Note: the PDK is modified. The flow below ran on ASAP7 with modified .lib files, in which the cells' delays, pin capacitances and power were randomly rescaled. The results are therefore not those of the original ASAP7. The other PDK files (.lef, .gds, wire RC) are unchanged.

<file path="src/rtl/pipe_skid_buffer.sv">
// rtl/pipe_skid_buffer.sv - two-entry elastic pipeline register with registered ready
//
// Purpose:
//   Decouples a producing stage from a consuming stage. There are two storage registers.
//   The main register is the head and drives out_data_o. The skid register holds a
//   second entry. in_ready_o and out_valid_o are decoded from the state register only.
//   As a result, downstream back-pressure never reaches upstream combinationally.
//
// Optional feature (macro PIPE_SKID_BUFFER_STATS_EN):
//   Adds stall_cnt_o. This saturating counter counts cycles where out_valid_o = 1 and
//   out_ready_i = 0. It is cleared by reset_n and is not affected by flush_i.
//
// Ports:
//   clk_i        clock, rising edge
//   reset_n      asynchronous active-low reset
//   flush_i      synchronous flush, drops all held entries
//   in_valid_i   upstream payload valid
//   in_data_i    upstream payload
//   in_ready_o   buffer can accept a payload this cycle
//   out_valid_o  out_data_o holds a valid payload
//   out_data_o   oldest held payload
//   out_ready_i  downstream accepts the payload this cycle
//   stall_cnt_o  stall cycle counter (PIPE_SKID_BUFFER_STATS_EN only)

module pipe_skid_buffer #(
    parameter int WIDTH = 32
) (
    input  logic             clk_i,
    input  logic             reset_n,
    input  logic             flush_i,
    input  logic             in_valid_i,
    input  logic [WIDTH-1:0] in_data_i,
    output logic             in_ready_o,
    output logic             out_valid_o,
    output logic [WIDTH-1:0] out_data_o,
    input  logic             out_ready_i
`ifdef PIPE_SKID_BUFFER_STATS_EN
    ,
    output logic [31:0]      stall_cnt_o
`endif
);

    typedef enum logic [1:0] {
        EMPTY = 2'd0,
        HALF  = 2'd1,
        FULL  = 2'd2
    } state_t;

    state_t           state_q;
    state_t           state_d;
    logic [WIDTH-1:0] main_q;
    logic [WIDTH-1:0] skid_q;
    logic             main_load;
    logic             main_from_skid;
    logic             skid_load;
    logic             in_fire;
    logic             out_fire;

    assign in_ready_o  = (state_q != FULL);
    assign out_valid_o = (state_q != EMPTY);
    assign out_data_o  = main_q;

    assign in_fire  = in_valid_i & in_ready_o;
    assign out_fire = out_valid_o & out_ready_i;

    always_ff @(posedge clk_i or negedge reset_n) begin
        if (!reset_n) begin
            state_q <= EMPTY;
        end else begin
            state_q <= state_d;
        end
    end

    always_comb begin
        state_d        = state_q;
        main_load      = 1'b0;
        main_from_skid = 1'b0;
        skid_load      = 1'b0;
        if (flush_i) begin
            // A payload offered in the flush cycle is dropped, so no loads happen.
            state_d = EMPTY;
        end else begin
            case (state_q)
                EMPTY: begin
                    if (in_fire) begin
                        state_d   = HALF;
                        main_load = 1'b1;
                    end
                end
                HALF: begin
                    if (in_fire && out_fire) begin
                        main_load = 1'b1;
                    end else if (in_fire) begin
                        state_d   = FULL;
                        skid_load = 1'b1;
                    end else if (out_fire) begin
                        state_d = EMPTY;
                    end
                end
                FULL: begin
                    // in_ready_o is low here, so only the drain path exists.
                    if (out_fire) begin
                        state_d        = HALF;
                        main_load      = 1'b1;
                        main_from_skid = 1'b1;
                    end
                end
                default: state_d = EMPTY;
            endcase
        end
    end

    // The data registers are enabled only on load, so they stay quiet while idle.
    always_ff @(posedge clk_i or negedge reset_n) begin
        if (!reset_n) begin
            main_q <= '0;
            skid_q <= '0;
        end else begin
            if (main_load) begin
                main_q <= main_from_skid ? skid_q : in_data_i;
            end
            if (skid_load) begin
                skid_q <= in_data_i;
            end
        end
    end

`ifdef PIPE_SKID_BUFFER_STATS_EN
    always_ff @(posedge clk_i or negedge reset_n) begin
        if (!reset_n) begin
            stall_cnt_o <= '0;
        end else if (out_valid_o && !out_ready_i && (stall_cnt_o != 32'hFFFF_FFFF)) begin
            stall_cnt_o <= stall_cnt_o + 32'd1;
        end
    end
`endif

endmodule

</file>
<file path="config.mk">
export PLATFORM = asap7
export DESIGN_NAME = pipe_skid_buffer
export DESIGN_NICKNAME = d
export VERILOG_FILES = /design/src/rtl/pipe_skid_buffer.sv
export SDC_FILE = /design/constraint.sdc
export NUM_CORES = 1
export LEC_CHECK = 0
export BUFFER_PORTS_ARGS = -buffer_cell BUFx2_ASAP7_75t_R
export CORE_MARGIN = 1
export CORE_UTILIZATION = 50
export CORNER = WC
export CTS_CLUSTER_SIZE = 14
export DETAILED_ROUTE_END_ITERATION = 12
export GPL_TIMING_DRIVEN = 0
export PLACE_DENSITY = 0.74
export SETUP_SLACK_MARGIN = 50.0
export SYNTH_ARGS = -nofsm -noshare
export SYNTH_HDL_FRONTEND = slang
export SYNTH_SLANG_ARGS = --single-unit
export WC_NLDM_LIB_FILES = /design/modified/asap7sc7p5t_AO_RVT_SS_nldm_211120.lib /design/modified/asap7sc7p5t_INVBUF_RVT_SS_nldm_220122.lib /design/modified/asap7sc7p5t_OA_RVT_SS_nldm_211120.lib /design/modified/asap7sc7p5t_SIMPLE_RVT_SS_nldm_211120.lib /design/modified/asap7sc7p5t_SEQ_RVT_SS_nldm_220123.lib
</file>
<file path="constraint.sdc">
# times in ps, capacitances in fF
create_clock -name clk_i -period 340 [get_ports clk_i]
set_input_delay 17 -clock clk_i [delete_from_list [all_inputs] [get_ports clk_i]]
set_output_delay 17 -clock clk_i [all_outputs]
set_load 1 [all_outputs]
</file>
<file path="asap7_excerpts/config.mk">
# Some lines of asap7/config.mk
# A value set with ?= is a default, which the design's own settings replace.
export DONT_USE_CELLS          = *x1p*_ASAP7* *xp*_ASAP7*
export DONT_USE_CELLS          += SDF* ICG*
export IO_PLACER_H             ?= M4
export IO_PLACER_V             ?= M5
export MIN_ROUTING_LAYER       ?= M2
export MIN_CLK_ROUTING_LAYER   ?= M4
export MAX_ROUTING_LAYER       ?= M7
</file>
<file path="asap7_excerpts/tech.lef">
# Some lines of asap7/lef/asap7_tech_1x_201209.lef
LAYER M1
  TYPE ROUTING ;
  DIRECTION VERTICAL ;
  PITCH 0.036 ;
  WIDTH 0.018 ;
END M1
LAYER M2
  TYPE ROUTING ;
  DIRECTION HORIZONTAL ;
  WIDTH 0.018 ;
  PITCH 0.045 0.036 ;
END M2
LAYER M3
  TYPE ROUTING ;
  DIRECTION VERTICAL ;
  PITCH 0.036 ;
  WIDTH 0.018 ;
END M3
LAYER M4
  TYPE ROUTING ;
  DIRECTION HORIZONTAL ;
  PITCH 0.048 ;
  WIDTH 0.024 ;
END M4
LAYER M5
  TYPE ROUTING ;
  DIRECTION VERTICAL ;
  PITCH 0.048 ;
  WIDTH 0.024 ;
END M5
LAYER M6
  TYPE ROUTING ;
  DIRECTION HORIZONTAL ;
  PITCH 0.064 ;
  WIDTH 0.032 ;
END M6
LAYER M7
  TYPE ROUTING ;
  DIRECTION VERTICAL ;
  PITCH 0.064 ;
  WIDTH 0.032 ;
  TYPE ROUTING ;
  DIRECTION VERTICAL ;
END M7
# Some lines of asap7/lef/asap7sc7p5t_28_R_1x_220121a.lef
SITE asap7sc7p5t
  CLASS CORE ;
  SIZE 0.054 BY 0.270 ;
END asap7sc7p5t
</file>
<file path="asap7_excerpts/setRC.tcl">
# Some lines of asap7/setRC.tcl
# Resistance in kohm and capacitance in fF, per um of wire. Final timing uses extracted values instead.
set_layer_rc -layer M2 -resistance 4.62311E-02 -capacitance 1.84542E-01
set_layer_rc -layer M3 -resistance 3.63251E-02 -capacitance 1.53955E-01
set_layer_rc -layer M4 -resistance 2.03083E-02 -capacitance 1.89434E-01
set_layer_rc -layer M5 -resistance 1.93005E-02 -capacitance 1.71593E-01
set_layer_rc -layer M6 -resistance 1.18619E-02 -capacitance 1.76146E-01
set_layer_rc -layer M7 -resistance 1.25311E-02 -capacitance 1.47030E-01
set_wire_rc -signal -resistance 3.23151E-02 -capacitance 1.73323E-01
set_wire_rc -clock -resistance 5.13971E-02 -capacitance 1.44549E-01
</file>
<file path="asap7_excerpts/modified/cells.lib">
/* Modified .lib (not the original ASAP7 values) */
/* An excerpt, not the whole library; the values are the modified ones that the flow read. Cells:
   for some kinds of gate, the type with the most total area after synthesis of the first run. It
   also covers part of the worst setup path after synthesis of the first run. Some of that path's
   arcs have their delay table, with only the index points near the path's slews and loads. Where
   several tables fit an arc's edges, the slowest sets its delay; tables that set no delay on this
   path are left out. The other tables are samples, cut to their first index points. Units and
   nominal conditions, the same in each file, are given once. Everything else is left out. */
/* /design/modified/asap7sc7p5t_AO_RVT_SS_nldm_211120.lib (modified) */
library (asap7sc7p5t_AO_RVT_SS_nldm_211120) {
  delay_model : table_lookup;
  capacitive_load_unit (1,ff);
  leakage_power_unit : "1pW";
  time_unit : "1ps";
  voltage_unit : "1V";
  input_threshold_pct_fall : 50;
  input_threshold_pct_rise : 50;
  nom_voltage : 0.63;
  output_threshold_pct_fall : 50;
  output_threshold_pct_rise : 50;
  slew_lower_threshold_pct_fall : 10;
  slew_lower_threshold_pct_rise : 10;
  slew_upper_threshold_pct_fall : 90;
  slew_upper_threshold_pct_rise : 90;
  lu_table_template (delay_template_7x7_x1) {
    variable_1 : input_net_transition;
    variable_2 : total_output_net_capacitance;
  }
  power_lut_template (power_template_7x7_x1) {
    variable_1 : input_transition_time;
    variable_2 : total_output_net_capacitance;
  }
  cell (AO21x1_ASAP7_75t_R) {
    area : 0.08748;
    leakage_power () {
      value : 1547.7;
    }
    pin (Y) {
      direction : output;
      function : "(A1 * A2) + (B)";
      max_capacitance : 46.08;
      timing () {
        related_pin : "B";
        timing_sense : positive_unate;
        timing_type : combinational;
        when : "(!A1 * A2)";
        cell_rise (delay_template_7x7_x1) {
          index_1 ("10, 20, 40");
          index_2 ("0.72, 1.44, 2.88");
          values ( \
            "17.4001, 21.3915, 29.028", \
            "20.2529, 24.2407, 31.9052", \
            "24.8482, 28.8926, 36.5658" \
          );
        }
      }
      internal_power () {
        related_pin : "B";
        when : "(!A1 * !A2)";
        rise_power (power_template_7x7_x1) {
          index_1 ("5, 10");
          index_2 ("0.72, 1.44");
          values ( \
            "0.0916498, 0.0946564", \
            "0.088995, 0.0921179" \
          );
        }
      }
    }
    pin (A1) {
      direction : input;
      capacitance : 0.38588;
    }
    pin (A2) {
      direction : input;
      capacitance : 0.396189;
    }
    pin (B) {
      direction : input;
      capacitance : 0.396856;
    }
  }
}
/* /design/modified/asap7sc7p5t_INVBUF_RVT_SS_nldm_220122.lib (modified) */
library (asap7sc7p5t_INVBUF_RVT_SS_nldm_211120) {
  lu_table_template (delay_template_7x7_x1) {
    variable_1 : input_net_transition;
    variable_2 : total_output_net_capacitance;
  }
  cell (BUFx2_ASAP7_75t_R) {
    area : 0.0729;
    leakage_power () {
      value : 1188.12;
    }
    pin (Y) {
      direction : output;
      function : "A";
      max_capacitance : 92.16;
      timing () {
        related_pin : "A";
        timing_sense : positive_unate;
        timing_type : combinational;
        cell_rise (delay_template_7x7_x1) {
          index_1 ("20, 40, 80");
          index_2 ("1.44, 2.88, 5.76, 11.52");
          values ( \
            "26.9073, 31.6534, 40.3559, 57.177", \
            "33.0318, 37.7963, 46.507, 63.2525", \
            "42.2042, 47.1029, 55.9276, 72.7913" \
          );
        }
      }
    }
    pin (A) {
      direction : input;
      capacitance : 0.37481;
    }
  }
  cell (INVx1_ASAP7_75t_R) {
    area : 0.04374;
    leakage_power () {
      value : 742.516;
    }
    pin (Y) {
      direction : output;
      function : "!A";
      max_capacitance : 46.08;
      timing () {
        related_pin : "A";
        timing_sense : negative_unate;
        timing_type : combinational;
        cell_rise (delay_template_7x7_x1) {
          index_1 ("40, 80");
          index_2 ("1.44, 2.88, 5.76");
          values ( \
            "22.8023, 31.3699, 47.0448", \
            "30.6013, 42.4354, 59.9577" \
          );
        }
      }
    }
    pin (A) {
      direction : input;
      capacitance : 0.486163;
    }
  }
}
/* /design/modified/asap7sc7p5t_OA_RVT_SS_nldm_211120.lib (modified) */
library (asap7sc7p5t_OA_RVT_SS_nldm_211120) {
  lu_table_template (delay_template_7x7_x1) {
    variable_1 : input_net_transition;
    variable_2 : total_output_net_capacitance;
  }
  power_lut_template (power_template_7x7_x1) {
    variable_1 : input_transition_time;
    variable_2 : total_output_net_capacitance;
  }
  cell (OA21x2_ASAP7_75t_R) {
    area : 0.10206;
    leakage_power () {
      value : 1846.8;
    }
    pin (Y) {
      direction : output;
      function : "(A1 * B) + (A2 * B)";
      max_capacitance : 92.16;
      timing () {
        related_pin : "A2";
        timing_sense : positive_unate;
        timing_type : combinational;
        cell_rise (delay_template_7x7_x1) {
          index_1 ("5, 10, 20");
          index_2 ("1.44, 2.88");
          values ( \
            "19.526, 23.3371", \
            "20.5509, 24.3821", \
            "22.7201, 26.5123" \
          );
        }
      }
      internal_power () {
        related_pin : "B";
        when : "(!A1 * A2)";
        rise_power (power_template_7x7_x1) {
          index_1 ("5, 10");
          index_2 ("1.44, 2.88, 5.76");
          values ( \
            "0.128018, 0.133642, 0.138882", \
            "0.126227, 0.131653, 0.136982" \
          );
        }
      }
    }
    pin (A1) {
      direction : input;
      capacitance : 0.425794;
    }
    pin (A2) {
      direction : input;
      capacitance : 0.450627;
    }
    pin (B) {
      direction : input;
      capacitance : 0.441235;
    }
  }
}
/* /design/modified/asap7sc7p5t_SIMPLE_RVT_SS_nldm_211120.lib (modified) */
library (asap7sc7p5t_SIMPLE_RVT_SS_nldm_211120) {
  lu_table_template (delay_template_7x7_x1) {
    variable_1 : input_net_transition;
    variable_2 : total_output_net_capacitance;
  }
  cell (AND5x1_ASAP7_75t_R) {
    area : 0.11664;
    leakage_power () {
      value : 1113.44;
    }
    pin (Y) {
      direction : output;
      function : "(A * B * C * D * E)";
      max_capacitance : 368.64;
      timing () {
        related_pin : "A";
        timing_sense : positive_unate;
        timing_type : combinational;
        cell_rise (delay_template_7x7_x1) {
          index_1 ("20, 40");
          index_2 ("5.76, 11.52");
          values ( \
            "98.8331, 141.552", \
            "105.056, 147.766" \
          );
        }
      }
    }
    pin (A) {
      direction : input;
      capacitance : 0.456973;
    }
    pin (B) {
      direction : input;
      capacitance : 0.411432;
    }
    pin (C) {
      direction : input;
      capacitance : 0.410174;
    }
    pin (D) {
      direction : input;
      capacitance : 0.4099;
    }
    pin (E) {
      direction : input;
      capacitance : 0.446019;
    }
  }
  cell (NAND2x1_ASAP7_75t_R) {
    area : 0.08748;
    leakage_power () {
      value : 928.109;
    }
    pin (Y) {
      direction : output;
      function : "(!A) + (!B)";
      max_capacitance : 46.08;
      timing () {
        related_pin : "A";
        timing_sense : negative_unate;
        timing_type : combinational;
        cell_rise (delay_template_7x7_x1) {
          index_1 ("5, 10");
          index_2 ("0.72, 1.44");
          values ( \
            "12.6808, 16.7017", \
            "14.0737, 18.1291" \
          );
        }
      }
    }
    pin (A) {
      direction : input;
      capacitance : 0.813911;
    }
    pin (B) {
      direction : input;
      capacitance : 0.813511;
    }
  }
  cell (NOR2x1_ASAP7_75t_R) {
    area : 0.08748;
    leakage_power () {
      value : 879.144;
    }
    pin (Y) {
      direction : output;
      function : "(!A * !B)";
      max_capacitance : 46.08;
      timing () {
        related_pin : "A";
        timing_sense : negative_unate;
        timing_type : combinational;
        cell_rise (delay_template_7x7_x1) {
          index_1 ("5, 10, 20");
          index_2 ("0.72, 1.44");
          values ( \
            "10.4585, 13.9461", \
            "11.6826, 15.196", \
            "13.8017, 17.3413" \
          );
        }
      }
    }
    pin (A) {
      direction : input;
      capacitance : 0.742762;
    }
    pin (B) {
      direction : input;
      capacitance : 0.754967;
    }
  }
  cell (OR4x1_ASAP7_75t_R) {
    area : 0.10206;
    leakage_power () {
      value : 733.394;
    }
    pin (Y) {
      direction : output;
      function : "(A) + (B) + (C) + (D)";
      max_capacitance : 46.08;
      timing () {
        related_pin : "A";
        timing_sense : positive_unate;
        timing_type : combinational;
        cell_rise (delay_template_7x7_x1) {
          index_1 ("5, 10");
          index_2 ("0.72, 1.44, 2.88");
          values ( \
            "21.6532, 27.1345, 37.6354", \
            "23.7581, 29.2404, 39.7985" \
          );
        }
      }
    }
    pin (A) {
      direction : input;
      capacitance : 0.426571;
    }
    pin (B) {
      direction : input;
      capacitance : 0.392608;
    }
    pin (C) {
      direction : input;
      capacitance : 0.389507;
    }
    pin (D) {
      direction : input;
      capacitance : 0.404208;
    }
  }
  cell (TIEHIx1_ASAP7_75t_R) {
    area : 0.04374;
    leakage_power () {
      value : 1.16238;
    }
    pin (H) {
      direction : output;
      function : "1";
    }
  }
}
/* /design/modified/asap7sc7p5t_SEQ_RVT_SS_nldm_220123.lib (modified) */
library (asap7sc7p5t_SEQ_RVT_SS_nldm_220123) {
  lu_table_template (delay_template_7x7) {
    variable_1 : input_net_transition;
    variable_2 : total_output_net_capacitance;
  }
  power_lut_template (passive_power_template_7x1) {
    variable_1 : input_transition_time;
  }
  cell (DFFASRHQNx1_ASAP7_75t_R) {
    area : 0.37908;
    leakage_power () {
      value : 2362.59;
    }
    pin (QN) {
      direction : output;
      function : "IQN";
      max_capacitance : 46.08;
      timing () {
        related_pin : "CLK";
        timing_sense : non_unate;
        timing_type : rising_edge;
        cell_fall (delay_template_7x7) {
          index_1 ("5, 10, 20");
          index_2 ("1.44, 2.88, 5.76");
          values ( \
            "87.0074, 100.777, 120.711", \
            "88.8051, 102.578, 122.497", \
            "92.3728, 106.15, 126.079" \
          );
        }
      }
    }
    pin (CLK) {
      direction : input;
      capacitance : 0.368885;
      internal_power () {
        when : "(!D * !RESETN * !SETN * !QN)";
        rise_power (passive_power_template_7x1) {
          index_1 ("5, 10, 20");
          values ( \
            "0.225004, 0.223338, 0.220698" \
          );
        }
      }
    }
    pin (D) {
      direction : input;
      capacitance : 0.448639;
    }
    pin (RESETN) {
      direction : input;
      capacitance : 0.598421;
    }
    pin (SETN) {
      direction : input;
      capacitance : 0.872448;
    }
    ff (IQN,IQNN) {
      clear : "!SETN";
      clocked_on : "CLK";
      next_state : "!D";
      preset : "!RESETN";
    }
  }
}
</file>
Results with the modified .lib:
Use of the excerpt's cells after synthesis of the first run
Cells by type
  DFFASRHQNx1: count 66, area of all instances 25.019 um2
  OA21x2: count 66, area of all instances 6.736 um2
  AO21x1: count 66, area of all instances 5.774 um2
  AND5x1: count 32, area of all instances 3.732 um2
  NAND2x1: count 37, area of all instances 3.237 um2
  INVx1: count 68, area of all instances 2.974 um2
  BUFx2: count 23, area of all instances 1.677 um2
  OR4x1: count 2, area of all instances 0.204 um2
  NOR2x1: count 1, area of all instances 0.087 um2
  TIEHIx1: count 1, area of all instances 0.044 um2
  other types (8): count 16, area of all instances 2.041 um2
  all cells: count 378, area of all instances 51.526 um2

Slew, load and delay along the worst setup path after synthesis of the first run
No wires, ideal clock.
Start of the path
  path kind: register -> register
  clock arrival at the launching flip-flop: 0.0 ps
Arc by arc
  DFFASRHQNx1: arc CLK -> QN, edges rise -> fall, input slew 0.0 ps, load 3.21 fF, arc delay 101.3 ps, arrival at the output 101.3 ps
  INVx1: arc A -> Y, edges fall -> rise, input slew 61.3 ps, load 3.69 fF, arc delay 42.0 ps, arrival at the output 143.2 ps
  BUFx2: arc A -> Y, edges rise -> rise, input slew 55.5 ps, load 4.55 fF, arc delay 46.5 ps, arrival at the output 189.7 ps
  AND5x1: arc A -> Y, edges rise -> rise, input slew 34.9 ps, load 0.39 fF, arc delay 63.7 ps, arrival at the output 253.4 ps
  AO21x1: arc B -> Y, edges rise -> rise, input slew 23.7 ps, load 0.45 fF, arc delay 19.6 ps, arrival at the output 273.0 ps
  OA21x2: arc A2 -> Y, edges rise -> rise, input slew 11.5 ps, load 0.45 fF, arc delay 18.2 ps, arrival at the output 291.2 ps
At the end point
  arrival: 291.2 ps
  required time: 308.4 ps
  slack: 17.2 ps

Results with the modified .lib:
==> impl_metrics.sql, run 1 <==
INSERT INTO impl_metrics (metric_group, metric, value, unit) VALUES
('placement', 'place.detailed.hpwl', '792', 'µm'),
('setup_path', 'timing.critical_path.cells', 'BUFx6f, OR4x1, BUFx6f, BUFx12f, NAND2x1, OA21x2', ''),
('setup_path', 'worstPathArrival', '385', 'ps'),
('timing', 'max_slew_margin', '0.715', ''),
('synth', 'largest_area_contributor_in_the_synthesized_netlist', 'DFFASRHQNx1_ASAP7_75t_R', ''),
('global_route', 'groute.usage.overall', '0.105', ''),
('timing', 'timing.final.max_slew_violations', '0', ''),
('setup_path', 'worst_ep_required_time', '386', 'ps'),
('floorplanning', 'fp.dieArea', '148', 'µm²'),
('timing', 'max_slew.worst_pin.slew', '91.2', 'ps'),
('routing', 'dr_wl_cell', '1.72', 'µm'),
('setup_path', 'worst_r2r_end', 'skid_q[30]', ''),
('outcome', 'outcome', 'finished clean', ''),
('timing', 'hold_ws', '7.50', 'ps'),
('clocking', 'clock_path_buffers', '2', ''),
('setup_path', 'worst-path-max-fanout', '10', ''),
('pwr', 'power.share.clock', '0.182', ''),
('cells_and_area', 'diodes', '0', ''),
('global_route', 'global_route_wire_length_before_repair', '2020', 'µm'),
('clocking', 'cts_root_buffer', 'BUFx2_ASAP7_75t_R', ''),
('global_route', 'grt_max_degree', '28', ''),
('hold_path', 'hold_path.class', 'input pin to flip-flop', ''),
('timing', 'timing.fmax', '2940', 'MHz'),
('synth', 'post_synth_instance_area', '51.5', 'µm²'),
('routing', 'dr_wl_m3', '630', 'µm'),
('synth', 'synthCells', '378', ''),
('floorplanning', 'io-pin-count', '71', ''),
('synth', 'synth_top_area_share', '0.486', ''),
('floorplanning', 'start_util', '0.511', ''),
('clocking', 'cts_max_level', '3', ''),
('floorplanning', 'chipHeight', '12.2', 'µm'),
('synth', 'synth_area_per_cell', '0.136', 'µm²'),
('setup_path', 'r2r_cells', '6', ''),
('global_route', 'globalRoute.totalOverflow', '0', ''),
('cells_and_area', 'final_layout_size_suffix_gt1_frac', '0.488', ''),
('placement', 'port_bufs', '70', ''),
('synth', 'synth.lib_cells_used.distinct', '18', ''),
('pwr', 'power.switching_fraction', '0.244', ''),
('timing', 'finalSetupViolCount', '0', ''),
('setup_path', 'endpoint_kind', 'flip-flop', ''),
('cells_and_area', 'num-nets-final', '683', ''),
('setup_path', 'timing.critical_path.from_type', 'flip-flop', ''),
('clocking', 'clock_latency', '76', 'ps'),
('routing', 'initialDrtViolationCount', '151', ''),
('routing', 'route.detailed.drc', '0', ''),
('hold_path', 'worst_hold_path.endpoint', 'state_q[0]', ''),
('hold_path', 'hold_path_depth', '5', ''),
('floorplanning', 'floorplan.die.width', '12.2', 'µm'),
('clocking', 'cts_inserted_buffers', '9', ''),
('global_route', 'number_of_global_route_vias_before_repair', '4311', ''),
('clocking', 'tritoncts', 'built', ''),
('hold_path', 'source_of_the_worst_hold_timing_path', 'flush_i', ''),
('routing', 'vias_per_cell', '6.23', ''),
('clocking', 'clock_sink_count', '66', ''),
('setup_path', 'cp_num_buf_inv', '3', ''),
('routing', 'dr_wl_m4', '120', 'µm'),
('timing', 'final.period_utilization', '0.999', ''),
('floorplanning', 'std_cell_rows', '37', ''),
('routing', 'total_number_of_vias', '4513', ''),
('setup_path', 'worst_r2r_startpoint', 'state_q[0]', ''),
('setup_path', 'worst_path_dominant_cell_family', 'flip-flops', ''),
('synth', 'number_of_register_bits_inferred_by_synthesis', '66', ''),
('pwr', 'power_frac_seq', '0.447', ''),
('floorplanning', 'design.core.area', '101', 'µm²'),
('synth', 'yosysWarningCount', '1', ''),
('pwr', 'leakage_power_summed_over_all_cells', '0.543', 'µW'),
('cells_and_area', 'area_overhead_vs_synth', '44.3', '%'),
('synth', 'synth_seq_area_share', '0.486', ''),
('timing', 'grt_setup_unrepaired', 'yes', ''),
('setup_path', 'cpMaxStageDelayCell', 'DFFASRHQNx1_ASAP7_75t_R', ''),
('routing', 'routedLengthm2', '446', 'µm');
area by class of cell:
cell class,count,area (µm²)
fillers,528,26.5
flip-flops and latches,66,25.0
multi-input cells,209,20.6
repair buffers,192,15.5
plain buffers,34,4.01
inverters,68,3.02
tie cells,66,2.89
well taps,74,2.16
clock buffers,15,1.09
per-layer routing:
layer	track usage	vias to the layer above
M7	0	-
M4	0.0277	57
M1	-	1740
M5	0.0364	0
M2	0.232	2407
M6	0	0
M3	0.218	309
power by group through the flow:
| stage | logic (µW) | registers [µW] | clock network (µW) |
|---|---|---|---|
| CTS | 200 | 253 | 105 |
| global placement | 168 | 258 | 0 |
| finish | 211 | 254 | 104 |
| floorplan | 122 | 256 | 0 |
| detailed placement | 173 | 258 | 0 |
| global route | 221 | 256 | 111 |
state kept, by name (all words and copies together), names as in the netlist:
signal,count
state_q,2
out_data_o,32
skid_q,32
placed cells by master (no fill, tap or decap), drive strengths merged:
master	netlist	layout
AO21	66	66
NAND2	37	37
TIEHI	1	66
OA211	1	1
INV	68	68
DFFASRHQN	66	66
AND2	1	1
AND3	1	1
BUF	34	241
AND5	32	32
OR4	2	2
OA21	66	66
NOR2	1	1
OAI21	1	1
OR3	1	1
worst reg2reg max path, stage delays in order, from the launching register on:
cell	delay, ps
DFFASRHQNx1_ASAP7_75t_R	112
BUFx6f_ASAP7_75t_R	38
OR4x1_ASAP7_75t_R	62
BUFx6f_ASAP7_75t_R	34
BUFx12f_ASAP7_75t_R	29
NAND2x1_ASAP7_75t_R	14
OA21x2_ASAP7_75t_R	22
metrics by stage:
step	instance area (µm²)	std cells	utilization	setup WS, ps	power [µW]
floorplan	54.7	443	-	26.2	378
global placement	62.0	587	0.615	2.37	425
detailed placement	62.7	589	0.621	3.03	431
CTS	72.0	701	0.714	10.0	558
global route	74.4	724	0.737	-5.55	588
finish	74.4	724	0.737	0.188	568
Yosys cell counts:
library cell             instances
BUFx2_ASAP7_75t_R               23
NAND2x1_ASAP7_75t_R             37
INVx1_ASAP7_75t_R               68
OR4x1_ASAP7_75t_R                2
NOR2x1_ASAP7_75t_R               1
AO21x1_ASAP7_75t_R              66
OR3x1_ASAP7_75t_R                1
BUFx12f_ASAP7_75t_R              3
BUFx3_ASAP7_75t_R                7
TIEHIx1_ASAP7_75t_R              1
OAI21x1_ASAP7_75t_R              1
DFFASRHQNx1_ASAP7_75t_R         66
BUFx6f_ASAP7_75t_R               1
AND3x1_ASAP7_75t_R               1
AND2x2_ASAP7_75t_R               1
AND5x1_ASAP7_75t_R              32
OA21x2_ASAP7_75t_R              66
OA211x2_ASAP7_75t_R              1
cell families after synthesis:
family / after synthesis / synth area share
and+or+nand+nor: 75 / 0.146
DFF: 66 / 0.486
other: 1 / 0.000849
buffers and inverters: 102 / 0.120
AOI/OAI and AO/OA: 134 / 0.247
timing repair:
item / in CTS / in global routing
setup buffers: 7 / 2
hold buffers: 87 / 19
gates resized for setup: 26 / 12
cloned: 3 / 2
pin swaps: 13 / 4
setup endpoints to repair: 66 / 67
hold endpoints to repair: 108 / 38
worst max path at each step:
stage,startpoint,endpoint,slack [ps],depth (start not counted)
2_1_floorplan,state_q[1],skid_q[10],26,6
3_3_place_gp,state_q[1],out_data_o[28],2,5
3_5_place_dp,state_q[1],out_data_o[29],3,5
4_1_cts,state_q[0],skid_q[15],10,6
5_1_grt,state_q[0],skid_q[23],-6,6
6_report,state_q[0],skid_q[30],0.2,6
No activity file was read; power rests on OpenSTA's default activity.
==> run 2, diff against run 1 <==
Settings changed: RECOVER_POWER from default to 25, SKIP_LAST_GASP from default to 1.
Results with the modified .lib:
==> run 2 against run 1 <==
Effect of this change: critical path depth did not move; largest cell class unchanged; register-to-register slack barely moved; cell area fell by 0.37%; hold slack got worse by 0.19 ps; combinational power barely moved; clock skew fell by 0.076 ps.
==> impl_metrics.sql, run 2 (synthesis gave the netlist of run 1 again) <==
INSERT INTO impl_metrics (metric_group, metric, value, unit) VALUES
('timing', 'clock_skew', '6.59', 'ps'),
('clocking', 'cts_inserted_buffers', '9', ''),
('cells_and_area', 'area_overhead_vs_synth', '43.8', '%'),
('pwr', 'leakage_power_summed_over_all_cells', '0.539', 'µW'),
('floorplanning', 'fp.dieArea', '148', 'µm²'),
('cells_and_area', 'layout.cells.most_common', 'BUFx2_ASAP7_75t_R', ''),
('cells_and_area', 'instances_no_fill', '724', ''),
('clocking', 'cts_root_buffer', 'BUFx2_ASAP7_75t_R', ''),
('routing', 'total_number_of_vias', '4452', ''),
('timing', 'finalSetupViolCount', '0', ''),
('placement', 'placedInstanceArea', '62.7', 'µm²'),
('cells_and_area', 'most-common-layout-cells', '200 x BUFx2_ASAP7_75t_R, 67 x INVx1_ASAP7_75t_R, 66 x OA21x2_ASAP7_75t_R, 66 x DFFASRHQNx1_ASAP7_75t_R, 66 x TIEHIx1_ASAP7_75t_R', ''),
('setup_path', 'endpoint_kind', 'flip-flop', ''),
('timing', 'grt_setup_unrepaired', 'yes', ''),
('setup_path', 'worst_ep_required_time', '386', 'ps'),
('cells_and_area', 'multi_input_comb_area', '20.6', 'µm²'),
('floorplanning', 'start_util', '0.511', ''),
('floorplanning', 'std_cell_rows', '37', ''),
('cells_and_area', 'final_layout_size_suffix_gt1_frac', '0.488', ''),
('placement', 'dpl.cell_count', '589', ''),
('timing', 'timing.final.max_slew_violations', '0', ''),
('cells_and_area', 'layout.filler_cells', '530', ''),
('placement', 'place.detailed.hpwl', '792', 'µm'),
('setup_path', 'worstSetupPathType', 'flip-flop to flip-flop', ''),
('cells_and_area', 'num-nets-final', '683', ''),
('global_route', 'grt_max_degree', '28', ''),
('setup_path', 'timing.critical_path.from_type', 'flip-flop', ''),
('routing', 'drt_first_pass_iters', '4', ''),
('global_route', 'number_of_global_route_vias_before_repair', '4311', ''),
('clocking', 'path_clk_slew', '38', 'ps'),
('timing', 'max_slew_margin', '0.499', ''),
('clocking', 'clock_sink_count', '66', ''),
('global_route', 'global_route_wire_length_before_repair', '2020', 'µm'),
('setup_path', 'worst-path-max-fanout', '10', ''),
('hold_path', 'hold_path.class', 'input pin to flip-flop', ''),
('timing', 'timing.fmax', '2950', 'MHz'),
('routing', 'vias_per_cell', '6.15', ''),
('timing', 'timing.final.crit_period', '339', 'ps'),
('clocking', 'cts_max_level', '3', ''),
('cells_and_area', 'diodes', '0', ''),
('global_route', 'globalRoute.totalOverflow', '0', ''),
('floorplanning', 'io-pin-count', '71', ''),
('global_route', 'groute.usage.overall', '0.105', ''),
('timing', 'hold_viol', '0', ''),
('timing', 'hold_ws', '7.31', 'ps'),
('timing', 'max_slew.worst_pin.slew', '160', 'ps'),
('routing', 'route.detailed.drc', '0', ''),
('pwr', 'total_power_density_per_cell_area', '7660', 'nW/µm²'),
('cells_and_area', 'sequential_standard_cell_area', '25.0', 'µm²'),
('clocking', 'clock_path_buffers', '2', ''),
('pwr', 'power', '567', 'µW'),
('clocking', 'tritoncts', 'built', ''),
('placement', 'routability_cong', '0.538', ''),
('clocking', 'clock_latency', '75', 'ps'),
('routing', 'totalWireLength', '1240', 'µm'),
('cells_and_area', 'final_cell_area', '74.1', 'µm²'),
('floorplanning', 'chipHeight', '12.2', 'µm'),
('outcome', 'outcome', 'finished clean', ''),
('routing', 'route.antenna.remaining_nets', '0', ''),
('routing', 'initialDrtViolationCount', '105', ''),
('setup_path', 'worstPathArrival', '385', 'ps'),
('run', 'drv.max_cap_violation_count', '0', ''),
('pwr', 'ir_worst_vdd', '0.00320', 'V'),
('floorplanning', 'design.core.area', '101', 'µm²'),
('timing', 'setup-tns-final', '0', 'ps'),
('routing', 'dr_wl_cell', '1.72', 'µm'),
('timing', 'final.period_utilization', '0.997', ''),
('floorplanning', 'floorplan.die.width', '12.2', 'µm'),
('placement', 'port_bufs', '70', '');
## run 2: cell count changes in the layout (fill, tap and decap cells not counted)
cell,delta
BUFx3_ASAP7_75t_R,-2
BUFx16f_ASAP7_75t_R,-1
BUFx2_ASAP7_75t_R,+3
## run 2: final timing paths
kind | startpoint | endpoint | slack, ps | depth (start not counted)
max | state_q[0] | skid_q[30] | 0.9 | 6
min | flush_i | state_q[0] | 7 | 5
max reg2reg | state_q[0] | skid_q[30] | 0.9 | 6
min reg2reg | skid_q[10] | skid_q[10] | 84 | 2
max in group asynchronous | reset_n | skid_q[16] | 124 | 7
min in group asynchronous | reset_n | out_data_o[27] | 16 | 5
## run 2: critical path, stage by stage, from the launching register on
cell and delay [ps]:
DFFASRHQNx1_ASAP7_75t_R 111, BUFx6f_ASAP7_75t_R 37, OR4x1_ASAP7_75t_R 62, BUFx6f_ASAP7_75t_R 34
BUFx12f_ASAP7_75t_R 28, NAND2x1_ASAP7_75t_R 13, OA21x2_ASAP7_75t_R 22
## run 2: routing by layer
| layer | share of wire | vias up | wire length [µm] | track usage |
|---|---|---|---|---|
| M4 | 0.088 | 51 | 109 | 0.0277 |
| M5 | 0.039 | 0 | 49 | 0.0364 |
| M6 | 0 | 0 | 0 | 0 |
| M3 | 0.51 | 284 | 628 | 0.218 |
| M2 | 0.37 | 2377 | 454 | 0.232 |
| M1 | - | 1740 | - | - |
| M7 | 0 | - | 0 | 0 |
## run 2: layout make-up
type | count | share of cell area
sequential | 66 | 0.338
multi-input combinational | 209 | 0.278
timing repair buffer | 192 | 0.206
buffer | 34 | 0.0541
inverter | 68 | 0.0407
tie | 66 | 0.0390
tap | 74 | 0.0291
clock buffer | 15 | 0.0148
## run 2: power breakdown
part / total (µW) / leakage (µW) / switching [µW] / internal [µW]
clock network: 104 / 0.00891 / 50.2 / 53.4
logic: 209 / 0.425 / 69.0 / 140
registers: 254 / 0.105 / 19.6 / 235
total: 567 / 0.539 / 139 / 428
## run 2: what timing repair did
action                                  in CTS  in global routing
resized for setup                           26                 11
cloned                                       3                  2
endpoints found under the setup margin      66                 67
setup buffers                                7                  2
pin swaps                                   13                  4
hold buffers                                87                 19
endpoints found under the hold margin      108                 38
## run 2: stage by stage
step | utilization | setup slack (ps)
6_report | 0.734 | 0.918
5_1_grt | 0.734 | -5.55
4_1_cts | 0.714 | 10.0
3_5_place_dp | 0.621 | 3.03
3_3_place_gp | 0.615 | 2.37
2_1_floorplan | - | 26.2
==> run 3, diff against run 2 <==
Clock period 340 ps to 428 ps, I/O delays scaled along.
Results with the modified .lib:
==> run 3 against run 2 <==
Effect of this change: global-route usage decreased by 0.62 points; flip-flop and latch count did not move; routed wire length down 3.4%; hold slack got worse by 0.23 ps; non-clock buffer count decreased by 10; register-to-register slack better by 57 ps; maximum frequency fell by 8.4%; clock skew increased by 1.5 ps; die area stayed put; worst setup slack better by 57 ps; count of clock-buffer cells in the layout shrank 4; critical path type unchanged.
==> impl_metrics.sql, run 3 (synthesis gave the netlist of run 1 again) <==
INSERT INTO impl_metrics (metric_group, metric, value, unit) VALUES
('clocking', 'cts_inserted_buffers', '9', ''),
('setup_path', 'timing.critical_path.cells', 'BUFx6f, NAND2x1, OR4x1, BUFx6f, BUFx12f, NAND2x1, OA21x2, BUFx2', ''),
('setup_path', 'cp.depth', '8', ''),
('timing', 'post-route-worst-setup-slack', '57.7', 'ps'),
('floorplanning', 'chipHeight', '12.2', 'µm'),
('placement', 'dpl.cell_count', '588', ''),
('setup_path', 'timing.critical_path.slowest_cell_delay', '105', 'ps'),
('timing', 'finalSetupViolCount', '0', ''),
('placement', 'place.detailed.hpwl', '783', 'µm'),
('routing', 'initialDrtViolationCount', '74', ''),
('cells_and_area', 'layout.cells.most_common', 'BUFx2_ASAP7_75t_R', ''),
('clocking', 'path_clk_slew', '42', 'ps'),
('floorplanning', 'io-pin-count', '71', ''),
('clocking', 'tritoncts', 'built', ''),
('cells_and_area', 'instances_no_fill', '715', ''),
('global_route', 'globalRoute.totalOverflow', '0', ''),
('global_route', 'number_of_global_route_vias_before_repair', '4146', ''),
('setup_path', 'timing.reg2reg.setup_slack', '58', 'ps'),
('floorplanning', 'std_cell_rows', '37', ''),
('timing', 'timing.fmax', '2700', 'MHz'),
('cells_and_area', 'layout.filler_cells', '526', ''),
('setup_path', 'worst_r2r_end', 'skid_q[25]', ''),
('clocking', 'clock_path_buffers', '2', ''),
('placement', 'port_bufs', '70', ''),
('timing', 'clock_skew', '8.14', 'ps'),
('hold_path', 'hold_path.class', 'input pin to flip-flop', ''),
('global_route', 'grt_max_degree', '34', ''),
('placement', 'place_worst_setup_slack', '73.5', 'ps'),
('setup_path', 'timing.critical_path.from_type', 'flip-flop', ''),
('placement', 'routability_cong', '0.530', ''),
('cells_and_area', 'sequential_standard_cell_area', '25.0', 'µm²'),
('routing', 'route.antenna.remaining_nets', '0', ''),
('setup_path', 'endpoint_kind', 'flip-flop', ''),
('pwr', 'total_power_density_per_cell_area', '6240', 'nW/µm²'),
('setup_path', 'cpMaxStageDelayCell', 'DFFASRHQNx1_ASAP7_75t_R', ''),
('cells_and_area', 'num-nets-final', '673', ''),
('clocking', 'cts_max_level', '3', ''),
('cells_and_area', 'area_overhead_vs_synth', '38.0', '%'),
('setup_path', 'worstSetupPathType', 'flip-flop to flip-flop', ''),
('cells_and_area', 'final_layout_size_suffix_gt1_frac', '0.468', ''),
('cells_and_area', 'final_core_util', '0.705', ''),
('global_route', 'global_route_wire_length_before_repair', '1910', 'µm'),
('clocking', 'cts_root_buffer', 'BUFx2_ASAP7_75t_R', ''),
('clocking', 'clock_latency', '79', 'ps'),
('setup_path', 'cp_num_buf_inv', '4', ''),
('outcome', 'outcome', 'finished clean', ''),
('timing', 'max_slew.worst_pin.slew', '179', 'ps'),
('timing', 'final.period_utilization', '0.865', ''),
('setup_path', 'worst_path_dominant_cell_family', 'buffers and inverters', ''),
('routing', 'dr_wl_cell', '1.68', 'µm'),
('pwr', 'leakage_power_summed_over_all_cells', '0.486', 'µW'),
('timing', 'max_slew_margin', '0.441', ''),
('setup_path', 'critical_path_origin', 'state_q[1]', ''),
('setup_path', 'worst_r2r_startpoint', 'state_q[1]', ''),
('pwr', 'power.share.clock', '0.191', ''),
('routing', 'totalWireLength', '1200', 'µm'),
('pwr', 'power_frac_seq', '0.454', ''),
('pwr', 'comb_power_share', '0.356', ''),
('timing', 'timing.final.max_slew_violations', '0', ''),
('setup_path', 'worst_ep_required_time', '479', 'ps'),
('pwr', 'power.switching_fraction', '0.255', ''),
('routing', 'total_number_of_vias', '4485', ''),
('floorplanning', 'fp.dieArea', '148', 'µm²'),
('routing', 'vias_per_cell', '6.27', ''),
('floorplanning', 'floorplan.die.width', '12.2', 'µm'),
('timing', 'setup-tns-final', '0', 'ps'),
('pwr', 'ir_worst_vdd', '0.00266', 'V'),
('timing', 'hold_viol', '0', ''),
('setup_path', 'r2r_cells', '8', ''),
('run', 'drv.max_cap_violation_count', '0', ''),
('setup_path', 'worst-path-max-fanout', '10', ''),
('pwr', 'internal-power', '330', 'µW'),
('pwr', 'net-switching-power', '113', 'µW'),
('timing', 'timing.final.crit_period', '370', 'ps'),
('floorplanning', 'start_util', '0.511', ''),
('global_route', 'groute.usage.overall', '0.0986', ''),
('timing', 'grt_setup_unrepaired', 'no', ''),
('setup_path', 'worstPathArrival', '421', 'ps'),
('cells_and_area', 'multi_input_comb_area', '20.3', 'µm²'),
('cells_and_area', 'most-common-layout-cells', '213 x BUFx2_ASAP7_75t_R, 68 x INVx1_ASAP7_75t_R', ''),
('routing', 'drt_first_pass_iters', '4', ''),
('floorplanning', 'design.core.area', '101', 'µm²'),
('clocking', 'clock_sink_count', '66', ''),
('clocking', 'postCtsResizedCells', '0', ''),
('cells_and_area', 'diodes', '0', ''),
('setup_path', 'endpoint', 'skid_q[25]', ''),
('routing', 'route.detailed.drc', '0', ''),
('pwr', 'power', '444', 'µW');
run 3: cell count changes in the layout (fill, tap and decap cells not counted), moves of 2 or more:
cell / delta
BUFx2_ASAP7_75t_R: +13
BUFx3_ASAP7_75t_R: -6
BUFx6f_ASAP7_75t_R: -19
INVx2_ASAP7_75t_R: +2
INVx3_ASAP7_75t_R: +3
NAND2x1_ASAP7_75t_R: +6
NAND2x2_ASAP7_75t_R: -6
run 3: cell type report:
| cell class | count | area share |
|---|---|---|
| Sequential cell | 66 | 0.352 |
| Multi-Input combinational cell | 209 | 0.285 |
| Clock inverter | 5 | 0.00472 |
| Clock buffer | 11 | 0.0125 |
| Timing Repair Buffer | 182 | 0.188 |
| Tie cell | 66 | 0.0406 |
| Inverter | 68 | 0.0418 |
| Tap cell | 74 | 0.0304 |
| Buffer | 34 | 0.0453 |
run 3: power by group through the flow:
| stage | combinational [µW] | sequential, µW | clock [µW] |
|---|---|---|---|
| final | 158 | 201 | 84.6 |
| after detailed placement | 135 | 205 | 0 |
| after CTS | 154 | 201 | 85.1 |
| after global routing | 166 | 203 | 89.5 |
| after global placement | 132 | 205 | 0 |
| after floorplan | 95.6 | 203 | 0 |
run 3: worst min path at each step:
| stage | startpoint | end | slack (ps) | cells after the start |
|---|---|---|---|---|
| finish | in_data_i[13] | skid_q[13] | 7 | 4 |
| global placement | flush_i | state_q[0] | 40 | 2 |
| detailed placement | flush_i | state_q[0] | 41 | 2 |
| global route | in_data_i[13] | out_data_o[13] | -0.2 | 4 |
| CTS | in_data_i[12] | out_data_o[12] | 0.03 | 4 |
| floorplan | reset_n | out_data_o[0] | -6 | 0 |
run 3: per-layer routing:
metal  GRT usage  wire (µm)
M2         0.220        434
M3         0.203        598
M4        0.0258        115
M5        0.0353         52
M6             0          0
M7             0          0
run 3: per-stage QoR:
| step | hold WS, ps | instance area [µm²] |
|---|---|---|
| floorplan | -6.00 | 54.4 |
| global placement | 40.0 | 61.6 |
| detailed placement | 40.7 | 62.0 |
| CTS | 0.0328 | 69.4 |
| global route | -0.191 | 71.1 |
| finish | 7.07 | 71.1 |
run 3: what timing repair did:
action	4_1_cts	5_1_grt
endpoints found under the hold margin	99	42
setup endpoints to repair	0	2
hold buffers	85	25
setup buffers	0	1
run 3: worst reg2reg max path, stage delays in order (launching register included):
cell and delay, ps:
DFFASRHQNx1_ASAP7_75t_R 105, BUFx6f_ASAP7_75t_R 33, NAND2x1_ASAP7_75t_R 15, OR4x1_ASAP7_75t_R 69, BUFx6f_ASAP7_75t_R 35, BUFx12f_ASAP7_75t_R 32, NAND2x1_ASAP7_75t_R 14, OA21x2_ASAP7_75t_R 21
BUFx2_ASAP7_75t_R 20
